## src/rtl/multi_wave_node_generator_if.sv

```systemverilog
// Waveform node bus shared between the note-select logic and one generator channel.
//   select        node select (lowest set bit wins, 0 = idle)
//   mode          waveform mode (00 triangle, 01 sawtooth, 10 square, 11 triangle)
//   out           registered DATA_W-bit sample
//   step          one-cycle pulse on every phase step
//   period_start  one-cycle pulse when the phase returns to 0
// master drives select/mode; slave (the generator) drives the sample side.
interface multi_wave_node_generator_if #(
    parameter int unsigned DATA_W = 12
);
    logic [4:0]        select;
    logic [1:0]        mode;
    logic [DATA_W-1:0] out;
    logic              step;
    logic              period_start;

    modport master (output select, mode, input out, step, period_start);
    modport slave  (input select, mode, output out, step, period_start);
endinterface

```

## src/rtl/multi_wave_node_generator.sv

```systemverilog
// Multi-mode tone source: triangle, sawtooth or square wave for one of five nodes.
// Note and mode changes made while running take effect only at the period boundary.
//   clk    system clock, rising edge
//   rst_n  asynchronous active-low reset
//   bus    slave side of multi_wave_node_generator_if (select, mode in;
//          out, step, period_start out)
module multi_wave_node_generator #(
    parameter int unsigned DATA_W = 12,
    parameter int unsigned CNT_W  = 8,
    parameter int unsigned DIV0   = 23,
    parameter int unsigned DIV1   = 21,
    parameter int unsigned DIV2   = 18,
    parameter int unsigned DIV3   = 17,
    parameter int unsigned DIV4   = 16
) (
    input  logic                           clk,
    input  logic                           rst_n,
    multi_wave_node_generator_if.slave     bus
);
    localparam logic [DATA_W-1:0] MAX    = '1;
    localparam logic [DATA_W-1:0] MAX_M1 = MAX - 1'b1;

    typedef enum logic {IDLE, RUN} state_t;

    state_t             state, state_nxt;
    logic [CNT_W-1:0]   div_cnt;
    logic [CNT_W-1:0]   cur_div;
    logic [CNT_W-1:0]   dec_div;
    logic [1:0]         cur_mode;
    logic [DATA_W-1:0]  phase, phase_nxt;
    logic [DATA_W-1:0]  out_q, sample_nxt;
    logic               dir_up, dir_nxt;
    logic               step_q, ps_q;
    logic               tick, wrap, is_tri;

    assign bus.out          = out_q;
    assign bus.step         = step_q;
    assign bus.period_start = ps_q;

    assign is_tri = (cur_mode != 2'b01) && (cur_mode != 2'b10);

    // Lowest set select bit wins.
    always_comb begin
        dec_div = CNT_W'(DIV0);
        if (bus.select[0])      dec_div = CNT_W'(DIV0);
        else if (bus.select[1]) dec_div = CNT_W'(DIV1);
        else if (bus.select[2]) dec_div = CNT_W'(DIV2);
        else if (bus.select[3]) dec_div = CNT_W'(DIV3);
        else if (bus.select[4]) dec_div = CNT_W'(DIV4);
    end

    always_ff @(posedge clk or negedge rst_n) begin
        if (!rst_n) state <= IDLE;
        else        state <= state_nxt;
    end

    always_comb begin
        state_nxt = state;
        tick      = 1'b0;
        phase_nxt = phase;
        dir_nxt   = dir_up;
        case (state)
            IDLE: if (bus.select != '0) state_nxt = RUN;
            RUN: begin
                if (bus.select == '0)        state_nxt = IDLE;
                else if (div_cnt == cur_div) tick = 1'b1;
            end
            default: state_nxt = IDLE;
        endcase
        if (tick) begin
            if (is_tri) begin
                // Endpoints are not repeated: MAX turns straight to MAX-1; the
                // descent ends at 0, where the period boundary restores dir=up.
                if (dir_up) begin
                    if (phase == MAX) begin
                        phase_nxt = MAX_M1;
                        dir_nxt   = 1'b0;
                    end else begin
                        phase_nxt = phase + 1'b1;
                    end
                end else begin
                    phase_nxt = phase - 1'b1;
                end
            end else begin
                phase_nxt = (phase == MAX) ? '0 : phase + 1'b1;
            end
        end
    end

    assign wrap       = tick && (phase_nxt == '0);
    assign sample_nxt = (cur_mode == 2'b10) ? (phase_nxt[DATA_W-1] ? '0 : MAX) : phase_nxt;

    always_ff @(posedge clk or negedge rst_n) begin
        if (!rst_n) begin
            div_cnt  <= '0;
            cur_div  <= CNT_W'(DIV0);
            cur_mode <= 2'b00;
            phase    <= '0;
            dir_up   <= 1'b1;
            out_q    <= '0;
            step_q   <= 1'b0;
            ps_q     <= 1'b0;
        end else begin
            step_q <= 1'b0;
            ps_q   <= 1'b0;
            if (state == RUN && state_nxt == RUN) begin
                if (tick) begin
                    div_cnt <= '0;
                    step_q  <= 1'b1;
                    phase   <= phase_nxt;
                    out_q   <= sample_nxt;
                    dir_up  <= dir_nxt;
                    // Pending note/mode are picked up only here, at phase 0.
                    if (wrap) begin
                        ps_q     <= 1'b1;
                        cur_div  <= dec_div;
                        cur_mode <= bus.mode;
                        dir_up   <= 1'b1;
                    end
                end else begin
                    div_cnt <= div_cnt + 1'b1;
                end
            end else begin
                div_cnt <= '0;
                phase   <= '0;
                out_q   <= '0;
                dir_up  <= 1'b1;
                if (state == IDLE && state_nxt == RUN) begin
                    cur_div  <= dec_div;
                    cur_mode <= bus.mode;
                    ps_q     <= 1'b1;
                end
            end
        end
    end
endmodule
```

## src/flat_wrapper.sv

```systemverilog
// flat-port wrapper written by rule: the top's interface ports become plain ports
module multi_wave_node_generator_flat 
#(
    parameter int unsigned DATA_W = 12,
    parameter int unsigned CNT_W  = 8,
    parameter int unsigned DIV0   = 23,
    parameter int unsigned DIV1   = 21,
    parameter int unsigned DIV2   = 18,
    parameter int unsigned DIV3   = 17,
    parameter int unsigned DIV4   = 16
)
  (clk, rst_n, bus_select, bus_mode, bus_out, bus_step, bus_period_start);
  multi_wave_node_generator_if #(.DATA_W(DATA_W)) bus_i ();
  input  logic clk;
  input  logic rst_n;
  input wire logic [$bits(bus_i.select)-1:0] bus_select;
  input wire logic [$bits(bus_i.mode)-1:0] bus_mode;
  output wire logic [$bits(bus_i.out)-1:0] bus_out;
  output wire logic [$bits(bus_i.step)-1:0] bus_step;
  output wire logic [$bits(bus_i.period_start)-1:0] bus_period_start;
  assign bus_i.select = bus_select;
  assign bus_i.mode = bus_mode;
  assign bus_out = bus_i.out;
  assign bus_step = bus_i.step;
  assign bus_period_start = bus_i.period_start;
  multi_wave_node_generator #(.DATA_W(DATA_W), .CNT_W(CNT_W), .DIV0(DIV0), .DIV1(DIV1), .DIV2(DIV2), .DIV3(DIV3), .DIV4(DIV4)) u_core (.clk(clk), .rst_n(rst_n), .bus(bus_i));
endmodule
```

## config.mk

```make
export PLATFORM = asap7
export DESIGN_NAME = multi_wave_node_generator_flat
export DESIGN_NICKNAME = d
export VERILOG_FILES = /design/src/rtl/multi_wave_node_generator_if.sv /design/src/rtl/multi_wave_node_generator.sv /design/src/flat_wrapper.sv
export SDC_FILE = /design/constraint.sdc
export NUM_CORES = 1
export LEC_CHECK = 0
export BUFFER_PORTS_ARGS = -buffer_cell BUFx2_ASAP7_75t_R
export CAP_MARGIN = 10
export CORE_MARGIN = 1
export CORE_UTILIZATION = 25
export CORNER = BC
export CTS_BUF_LIST = BUFx2_ASAP7_75t_R
export DETAILED_ROUTE_END_ITERATION = 10
export GPL_TIMING_DRIVEN = 0
export PLACE_DENSITY = 0.38
export SYNTH_ARGS = -nofsm -noshare
export SYNTH_HDL_FRONTEND = slang
export SYNTH_SLANG_ARGS = --single-unit
```

## constraint.sdc

```tcl
# times in ps, capacitances in fF
create_clock -name clk -period 340 [get_ports clk]
set_input_delay 68 -clock clk [delete_from_list [all_inputs] [get_ports clk]]
set_output_delay 68 -clock clk [all_outputs]
set_load 1 [all_outputs]
```

---- Word-level counts from Yosys, hierarchy flattened ----
Index checks and enable logic that the tools add are counted.
storage, ports and cells
  flip-flop bits (word level) ............. 46
  logic and storage cells ................. 75
  input port bits ......................... 9
  output and inout bits ................... 14
operators by class
  multiplexer cells ....................... 44
  reduce and logical (&&, ||, !) cells .... 10
  bitwise gates (word level) .............. 1
  eq/ne operators ......................... 8
  add/subtract/negate cells ............... 3
operators by type and width
  cell                                                                  number
  12-bit two-way mux                                                    11
  8-bit two-way mux                                                     10
  1-bit two-way mux                                                     17
  12-bit by 1-bit adder with 12-bit output, second input constant       1
  12-bit equality test, second input constant                           1
  12-bit zero test                                                      1
  12-bit by 1-bit subtractor with 12-bit output, second input constant  1
  8-bit by 1-bit adder with 8-bit output, second input constant         1
  8-bit equality test                                                   1
  2-bit two-way mux                                                     4
  2-bit by 1-bit != test with 1-bit output, second input constant       3
  5-bit zero test                                                       1
  5-bit nonzero test                                                    1
  1-bit logical AND                                                     4
  3-bit two-way mux                                                     1
  3-bit by 1-bit != test with 1-bit output, second input constant       1
  3-bit AND reduction                                                   1
  2-bit equality test, second input constant                            1
  2-bit != test, second input constant                                  1
  1-bit one-hot mux with 2 select lines                                 1
  2-bit AND reduction                                                   1
  2-bit nonzero test                                                    1
  1-bit NOT                                                             1

---- Longest topological paths before layout ----
Gate-level depths: netlist (run 1).
  depth in word-level cells ............... 10
  gate-level depth with buffers ........... 10
  mapped depth without buffers ............ 9

---- Least setup slack after synthesis (run 1) ----
OpenSTA, ideal clock, no wires.
  path kind ............................... input to register
  start point ............................. in bus_select[2]
  end point ............................... reg u_core.cur_div[1]
  data arrival time ....................... 293.2 ps
  library setup time ...................... 14.7 ps
  buffers on the path ..................... 1
  stages .................................. 10
  path slack .............................. 32.1 ps
  data required time ...................... 325.3 ps
  path through ............................ OR5x1 > BUFx4f > AND2x4 > NAND3x2 > INVx1 > OA211x2 > OA211x2 > AND5x2 > OAI21x1 > OA22x2
on the way
  elaborated cells on any way between the ends .. 23
  those cells by class .................... eq/ne: 2; mux: 13; reduce/logical: 8
RTL lines
  what                                                                                             line                                                                text
  start: declaration                                                                               flat_wrapper.sv:16                                                  input wire logic [$bits(bus_i.select)-1:0] bus_select;
  5-bit zero test / 5-bit nonzero test (equally long branches)                                     multi_wave_node_generator.sv:65, multi_wave_node_generator.sv:63
  1-bit two-way mux, on equally long branches                                                      multi_wave_node_generator.sv:65, multi_wave_node_generator.sv:63
  1-bit one-hot mux with 2 select lines *                                                          multi_wave_node_generator.sv:62                                     case (state)
  named net u_core.state_nxt                                                                       multi_wave_node_generator.sv:25                                     state_t state, state_nxt;
  1-bit logical AND, on equally long branches                                                      multi_wave_node_generator.sv:106, multi_wave_node_generator.sv:128
  2-bit by 1-bit != test with 1-bit output (no line) / 2-bit nonzero test (equally long branches)  --
  3-bit AND reduction (no line)                                                                    --
  end signal: assignment                                                                           multi_wave_node_generator.sv:96                                     cur_div <= CNT_W'(DIV0);
  end signal: assignment                                                                           multi_wave_node_generator.sv:116                                    cur_div <= dec_div;
  end signal: assignment                                                                           multi_wave_node_generator.sv:129                                    cur_div <= dec_div;
  end: declaration                                                                                 multi_wave_node_generator.sv:27                                     logic [CNT_W-1:0] cur_div;
The timed path passes the listed nets; every way through them passes the cells marked *. The select of a mux whose other input is x is not followed.
A chain may end at the register's enable or synchronous reset.

---- Worst setup path after layout (run 1) ----
  start point ............................. reg u_core.phase[4]
  end point ............................... reg u_core.cur_div[1]
on the way
  cells in the longest elaborated chain, start to end .. 9
  elaborated cells on any way between the ends .. 12
  those cells by class .................... add/sub: 2; eq/ne: 2; mux: 5; reduce/logical: 3
RTL lines
  what                                                                                     line                                                                                               text
  start: declaration                                                                       multi_wave_node_generator.sv:30                                                                    logic [DATA_W-1:0] phase, phase_nxt;
  start signal: assignment                                                                 multi_wave_node_generator.sv:110                                                                   phase <= phase_nxt;
  12-bit by 1-bit adder with 12-bit output / 12-bit equality test (equally long branches)  multi_wave_node_generator.sv:79, multi_wave_node_generator.sv:85, multi_wave_node_generator.sv:75
  12-bit two-way mux                                                                       multi_wave_node_generator.sv:75                                                                    if (phase == MAX) begin
  12-bit two-way mux                                                                       multi_wave_node_generator.sv:74                                                                    if (dir_up) begin
  12-bit two-way mux                                                                       multi_wave_node_generator.sv:71                                                                    if (is_tri) begin
  12-bit two-way mux *                                                                     multi_wave_node_generator.sv:70                                                                    if (tick) begin
  12-bit zero test *                                                                       multi_wave_node_generator.sv:90                                                                    assign wrap = tick && (phase_nxt == '0);
  1-bit logical AND *                                                                      multi_wave_node_generator.sv:90
  2-bit by 1-bit != test with 1-bit output (no line) *                                     --
  3-bit AND reduction (no line) *                                                          --
Every way passes the cells marked *; elsewhere a longest branch is shown, timed or not.

==> impl_results.md, run 1 <==
- Sink Count: 41
- Ys Warns: 1
- RSZ-0062 raised after global routing: false
- DR DRC count: 0
- Worst slew margin: 52.55%
- CP max stage delay: 46 ps
- Final net count: 400
- Root Buffer Master: BUFx2
- Cell area power density: between 10000 and 15000 nW/um^2
- CP delay by family, top: compound AO/OA/AOI/OAI gates
- Fill count: 842
- Count of final setup violators: 0
- Status: finished, final reports clean
- Final core utilization: between 20% and 30%
- Global-route wire length before repair: 1637 microns
- M4 wire len: 54 microns
- CP Launch Type: flip-flop
- WP data arrival: 358 ps
- Post-CTS setup buffer count: 0
- Core area: 171.5 sq um
- Required time of the critical path: between 300 and 400 ps
- WL M2: 465 microns
- Sequential area share after synthesis: 35.12%
- Fraction of layout cells with a size suffix above 1: a little over a third
- Clock Latency Late Sink: 41 ps
- Largest net degree at the start of global routing: 42
- Die width: 15.30 microns
- Worst VDD drop: roughly 2.4 mV
- Crit path time final: ~330 ps
- CTS tree: done
- Leak: between 20 and 30 nW
- Top-count cell post-synth: DFFASRHQNx1
- Vias per inst: about 6.6
- Hold_buf cts: 0
- Max FO, Critical Path: 8
- RD Place Congestion: 0.5434
- #FFs+latches synth: roughly 40
- Grt total ovfl: 0
- Avg WL per Cell: around 2.2 microns
- DRT Pass-1 Iters: 4
- CTS clk-pin slew, worst paths: 27 ps
- Tcrit/Tclk final: between 90% and 100%
- Top cell type's share of synthesized area: 35.12%
- Die Area: 234.2 sq um
- Top cells by count, synth: DFFASRHQNx1, INVx1, AO21x1, AND2x2, NAND2x1
- 1st-iter DRT viols: 75
- Reg area: 15.54 sq um
- Boundary Pins: 23
- Global Route Usage Sum: 5.744%
- Multi-input gate area: 25.08 sq um
- Post-route ant nets: 0
- Total wire length: 1071 microns
- Final slew viol count: 0
- Critical-path top delay cell: DFFASRHQNx1
- Worst hold path type: in -> reg
- Synth unique cells: 49
- Post-route setup TNS: 0 ps
- Syn Inst Count: 322
- # rows: 48
- Slew @ Worst Pin: 151.8 ps
- Critical Path, Cell by Cell: BUFx6f -> OR5x1 -> BUFx6f -> OR3x2 -> OA21x2 -> AO221x2 -> OA211x2 -> AND5x2 -> OAI21x1 -> OA22x2
- Ys flop type: DFFASRHQNx1
- Cell area after synthesis: 44.25 sq um
- CP dominant cell by count: BUFx6f
- Vias in the first global route: 2995
- Antenna cells: 0
- Uppermost layer routed: M5
- Synth top area cells: DFFASRHQNx1, AO21x1, XNOR2x2, AND2x2, INVx1
- Worst clock skew: between 4 and 5 ps
- DPL Wire Length: between 700 and 800 microns
- CTS H-tree depth: 2
- M3 wire length: 539 microns
- Crit end category: flip-flop
- Post-cts repair resize count: 0
- Fmax: 3035 MHz
- # port buffers: 22
- Worst Path Buf+Inv: 2
- Starting Density: 25.81%
- Bufs on Longest Clock Path: 2
- Via Count: 3231
- Yosys top cell by area: DFFASRHQNx1
- FFs w/ async S/R, synth: 100.0%
- Num CTS Buffers: 5
- Maxcap violations: 0
- Hold Fails Final Rpt: 0
- CP Class: reg -> reg
- Syn Area/Cell: 0.1374 sq um
- Die Ht: ~15 microns
- Syn-to-layout area delta: 14.86%
final cells by class:
cell class,count,share of cell area (%)
Buffer,19,3.787
Clock buffer,5,0.7172
Clock inverter,1,0.1147
Inverter,38,3.270
Multi-Input combinational cell,223,49.34
Sequential cell,41,30.58
Tap cell,96,5.508
Tie cell,41,3.528
Timing Repair Buffer,22,3.155
metrics by stage:
step / instances / setup WS [ps] / area (sq um) / total power, mW / hold slack, ps
2_1_floorplan: 362 / 32.15 / 46.00 / 0.5713 / 38.04
3_3_place_gp: 480 / -11.07 / 50.40 / 0.6385 / 39.54
3_5_place_dp: 480 / -10.22 / 50.40 / 0.6394 / 40.02
4_1_cts: 486 / 12.59 / 50.83 / 0.7195 / 35.62
5_1_grt: 486 / 4.349 / 50.83 / 0.7464 / 33.04
6_report: 486 / 10.56 / 50.83 / 0.7118 / 38.34
cell usage in the layout, fill, tap and decap left out, types with 4 or more instances in the layout:
master / n
BUFx2: 37
AND5x1: 5
OAI22x1: 4
AO21x1: 29
XNOR2x2: 14
AOI211x1: 4
AND2x2: 22
OR2x2: 7
OA211x2: 12
DFFASRHQNx1: 41
AOI21x1: 5
OR3x1: 7
TIEHIx1: 41
BUFx6f: 4
OAI21x1: 7
AO22x1: 6
NAND2x1: 18
XOR2x2: 4
NOR2x1: 12
AO221x1: 5
OA21x2: 10
AND4x1: 6
AND3x1: 15
INVx1: 38
flip-flops by register name, summed over array words and instances, names as in the netlist:
signal                   flops
u_core.bus.step              1
u_core.state                 1
u_core.cur_div               3
u_core.dir_up                1
u_core.bus.period_start      1
u_core.div_cnt               8
u_core.phase                12
u_core.bus.out              12
u_core.cur_mode              2
kinds of logic (layout without fill, tap and decap cells):
family	count (synthesis)	count (layout)	share of synthesized area (%)
AND/OR/NAND/NOR	110	110	24.55
AO/OA/AOI/OAI	95	95	25.60
buffers and inverters	57	85	8.105
flip-flops	41	41	35.12
XOR/XNOR	18	18	6.524
other	1	41	0.09885
metal layers:
| metal | vias to the layer above | track usage [%] |
|---|---|---|
| M4 | 14 | 1.556 |
| M6 | 0 | 0 |
| M5 | 0 | 1.085 |
| M2 | 1872 | 13.22 |
| M1 | 1226 | - |
| M3 | 119 | 11.93 |
| M7 | - | 0 |
worst paths after layout:
kind	cells after the start	from	slack, ps	to
setup / recovery	10	u_core.phase[4]	11	u_core.cur_div[1]
hold / removal	2	bus_mode[0]	38	u_core.cur_mode[0]
setup reg to reg	10	u_core.phase[4]	11	u_core.cur_div[1]
hold reg to reg	1	u_core.bus.out[5]	40	u_core.bus.out[5]
max in group asynchronous	1	rst_n	227	u_core.cur_div[2]
min in group asynchronous	1	rst_n	52	u_core.phase[6]
report_power, final:
part | leakage [nW] | internal (mW) | switching, mW
logic | 24.6 | 0.203 | 0.184
clock network | 0.250 | 0.0210 | 0.0593
registers | 4.43 | 0.205 | 0.0391
Power figures use the tool's default switching activity.
==> run 2, diff against run 1 <==
--- a/config.mk
+++ b/config.mk
@@ -8,12 +8,12 @@
 export BUFFER_PORTS_ARGS = -buffer_cell BUFx2_ASAP7_75t_R
 export CAP_MARGIN = 10
 export CORE_MARGIN = 1
-export CORE_UTILIZATION = 25
+export CORE_UTILIZATION = 40
 export CORNER = BC
 export CTS_BUF_LIST = BUFx2_ASAP7_75t_R
 export DETAILED_ROUTE_END_ITERATION = 10
 export GPL_TIMING_DRIVEN = 0
-export PLACE_DENSITY = 0.38
+export PLACE_DENSITY = 0.57
 export SYNTH_ARGS = -nofsm -noshare
 export SYNTH_HDL_FRONTEND = slang
 export SYNTH_SLANG_ARGS = --single-unit
==> constraint.sdc (replaced) <==
# times in ps, capacitances in fF
create_clock -name clk -period 275 [get_ports clk]
set_input_delay 55 -clock clk [delete_from_list [all_inputs] [get_ports clk]]
set_output_delay 55 -clock clk [all_outputs]
set_load 1 [all_outputs]
==> run 2 against run 1 <==
The flow now finishes with violations (negative setup slack). Register-to-register slack got worse by 31 ps. Power increased by 37%. Global-route usage increased by 1.9 points. Clock-buffer cell count increased by 1. Setup slack got worse by 31 ps. Design area increased by 3.3%. Largest power group unchanged. Critical endpoint unchanged. Cell count increased by 0.82%. Via count increased by 3.2%.
==> impl_results.md, run 2 (synthesis gave the netlist of run 1 again) <==
- Status: complete, but fails checks
- Failing checks: negative setup slack
- Final core utilization: 48.85% (+19 points)
- Die Area: 156.7 sq um (-33%)
- Worst clock skew: 3.994 ps (-0.2607 ps)
- Fill count: 573 (-32%)
- Via Count: 3336 (+3.2%)
- # rows: 38 (-21%)
- Crit end category: flip-flop
- CTS tree: done
- Die width: 12.52 microns (-18%)
- Starting Density: 41.17% (+15 points)
- Worst VDD drop: 6.666 mV (+180%)
- Final net count: 422 (+5.5%)
- Fmax: 3383 MHz (+11%)
- Critical Path, Cell by Cell: OR5x1 -> BUFx6f -> OR3x2 -> OA21x2 -> AO221x2 -> OA211x2 -> AND5x2 -> OAI21x1 -> OA22x2
- Num CTS Buffers: 5 (unchanged)
- Die Ht: 12.52 microns (-18%)
- Total wire length: 954 microns (-11%)
- CP Class: reg -> reg
- CP Launch Type: flip-flop
- # port buffers: 22 (unchanged)
- Clock Latency Late Sink: 41 ps (about the same)
- Leak: 32.19 nW (+10%)
- Global Route Usage Sum: 7.644% (+1.9 points)
- Critical-path top delay cell: DFFASRHQNx1
- Boundary Pins: 23 (unchanged)
- Final slew viol count: 0 (unchanged)
- Worst hold path type: in -> reg
- Vias per inst: 6.808 (+2.4%)
- Fraction of layout cells with a size suffix above 1: 39.61% (+4.2 points)
- CTS H-tree depth: 2 (unchanged)
- Required time of the critical path: 306 ps (-63 ps)
- Final hold slack: 25.74 ps (-12.61 ps)
- Commonest cells after routing, fill and taps aside: DFFASRHQNx1, TIEHIx1, INVx1
- Max FO, Critical Path: 7 (-1)
- DPL Wire Length: 692.5 microns (-13%)
- 1st-iter DRT viols: 96 (+28%)
- Tcrit/Tclk final: 107.5% (+11 points)
- Slew @ Worst Pin: 158.6 ps (+6.744 ps)
- Avg WL per Cell: 1.947 microns (-12%)
- CP max stage delay: 51 ps (+5 ps)
- Total power draw: 976.7 uW (+37%)
- Antenna cells: 0 (unchanged)
- Grt total ovfl: 0 (unchanged)
- Core area: 107.5 sq um (-37%)
- Sink Count: 41 (unchanged)
- CTS clk-pin slew, worst paths: 28 ps (about the same)
- Count of final setup violators: 11 (+11)
- DRT Pass-1 Iters: 4 (unchanged)
- DR DRC count: 0 (unchanged)
- Final WS setup: -20.60 ps (-31.16 ps)
- Post-route ant nets: 0 (unchanged)
- Crit path time final: 295.6 ps (-33.84 ps)
- Maxcap violations: 0 (unchanged)
- Hold Fails Final Rpt: 0 (unchanged)
- RD Place Congestion: 0.5619 (+3.4%)
- WP data arrival: 326 ps (-32 ps)
- Hold_buf cts: 0 (unchanged)
- Global-route wire length before repair: 1513 microns (-7.6%)
- Syn-to-layout area delta: 18.65%
- Bufs on Longest Clock Path: 2 (unchanged)
- Root Buffer Master: BUFx2
- Cell area power density: 18600 nW/um^2 (+33%)
- RSZ-0062 raised after global routing: true
- Worst slew margin: 50.45% (-2.1 points)
- Flop2flop setup slack: -21 ps (-31 ps)
- Vias in the first global route: 3020 (+0.83%)
- Largest net degree at the start of global routing: 42 (unchanged)
-- run 2: final cells by class --
type | count | area, sq um | area share [%]
flip-flops and latches | 41 | 15.54 | 29.60
clock inverters | 2 | 0.1312 | 0.2499
multi-input cells | 223 | 25.17 | 47.93
inverters | 38 | 1.662 | 3.166
clock buffers | 6 | 0.4374 | 0.8331
well taps | 76 | 2.216 | 4.221
plain buffers | 16 | 1.706 | 3.249
tie cells | 41 | 1.793 | 3.416
repair buffers | 47 | 3.849 | 7.331
-- run 2: final timing paths --
path                                         from            endpoint  depth (start not counted)
worst min-delay path                  bus_mode[0]  u_core.cur_mode[0]                          2
max in group asynchronous                   rst_n   u_core.cur_div[2]                          1
worst max-delay path              u_core.phase[3]   u_core.cur_div[1]                          9
worst min register to register  u_core.bus.out[5]   u_core.bus.out[5]                          1
worst max register to register    u_core.phase[3]   u_core.cur_div[1]                          9
min in group asynchronous                   rst_n     u_core.phase[6]                          1
-- run 2: power by group --
group | total, mW | switching [mW] | leakage, nW | internal (mW)
Clock | 0.109 | 0.0767 | 0.342 | 0.0326
Combinational | 0.572 | 0.254 | 27.4 | 0.318
Sequential | 0.295 | 0.0408 | 4.43 | 0.254
-- run 2: metal layers --
metal  vias to the layer above  track usage [%]  wire, microns
M2                        1880            18.03            383
M3                         168            16.19            485
M6                           0                0              0
M7                           -                0              0
M4                          16            1.745             72
M5                           0            1.077             13
M1                        1272                -              -
-- run 2: through the flow --
stage	area, sq um	cells	worst slack (ps)	TNS [ps]
final	52.50	490	-20.60	-122.9
after global placement	49.86	460	-51.92	-338.1
after detailed placement	49.86	460	-51.12	-337.8
after floorplan	46.04	362	-13.69	-47.45
after CTS	51.58	479	-19.89	-160.6
after global routing	52.50	490	-24.62	-170.6
-- run 2: repair_timing --
action	4_1_cts	5_1_grt
pin swaps	9	11
endpoints found under the setup margin	12	18
setup buffers	11	14
resized for setup	6	3
-- run 2: worst max-delay path, delay by kind of cell, from the launching register on --
| family | cells | cell delay (ps) |
|---|---|---|
| simple gates | 3 | 94 |
| buf+inv | 1 | 17 |
| compound gates | 5 | 119 |
| flops | 1 | 51 |
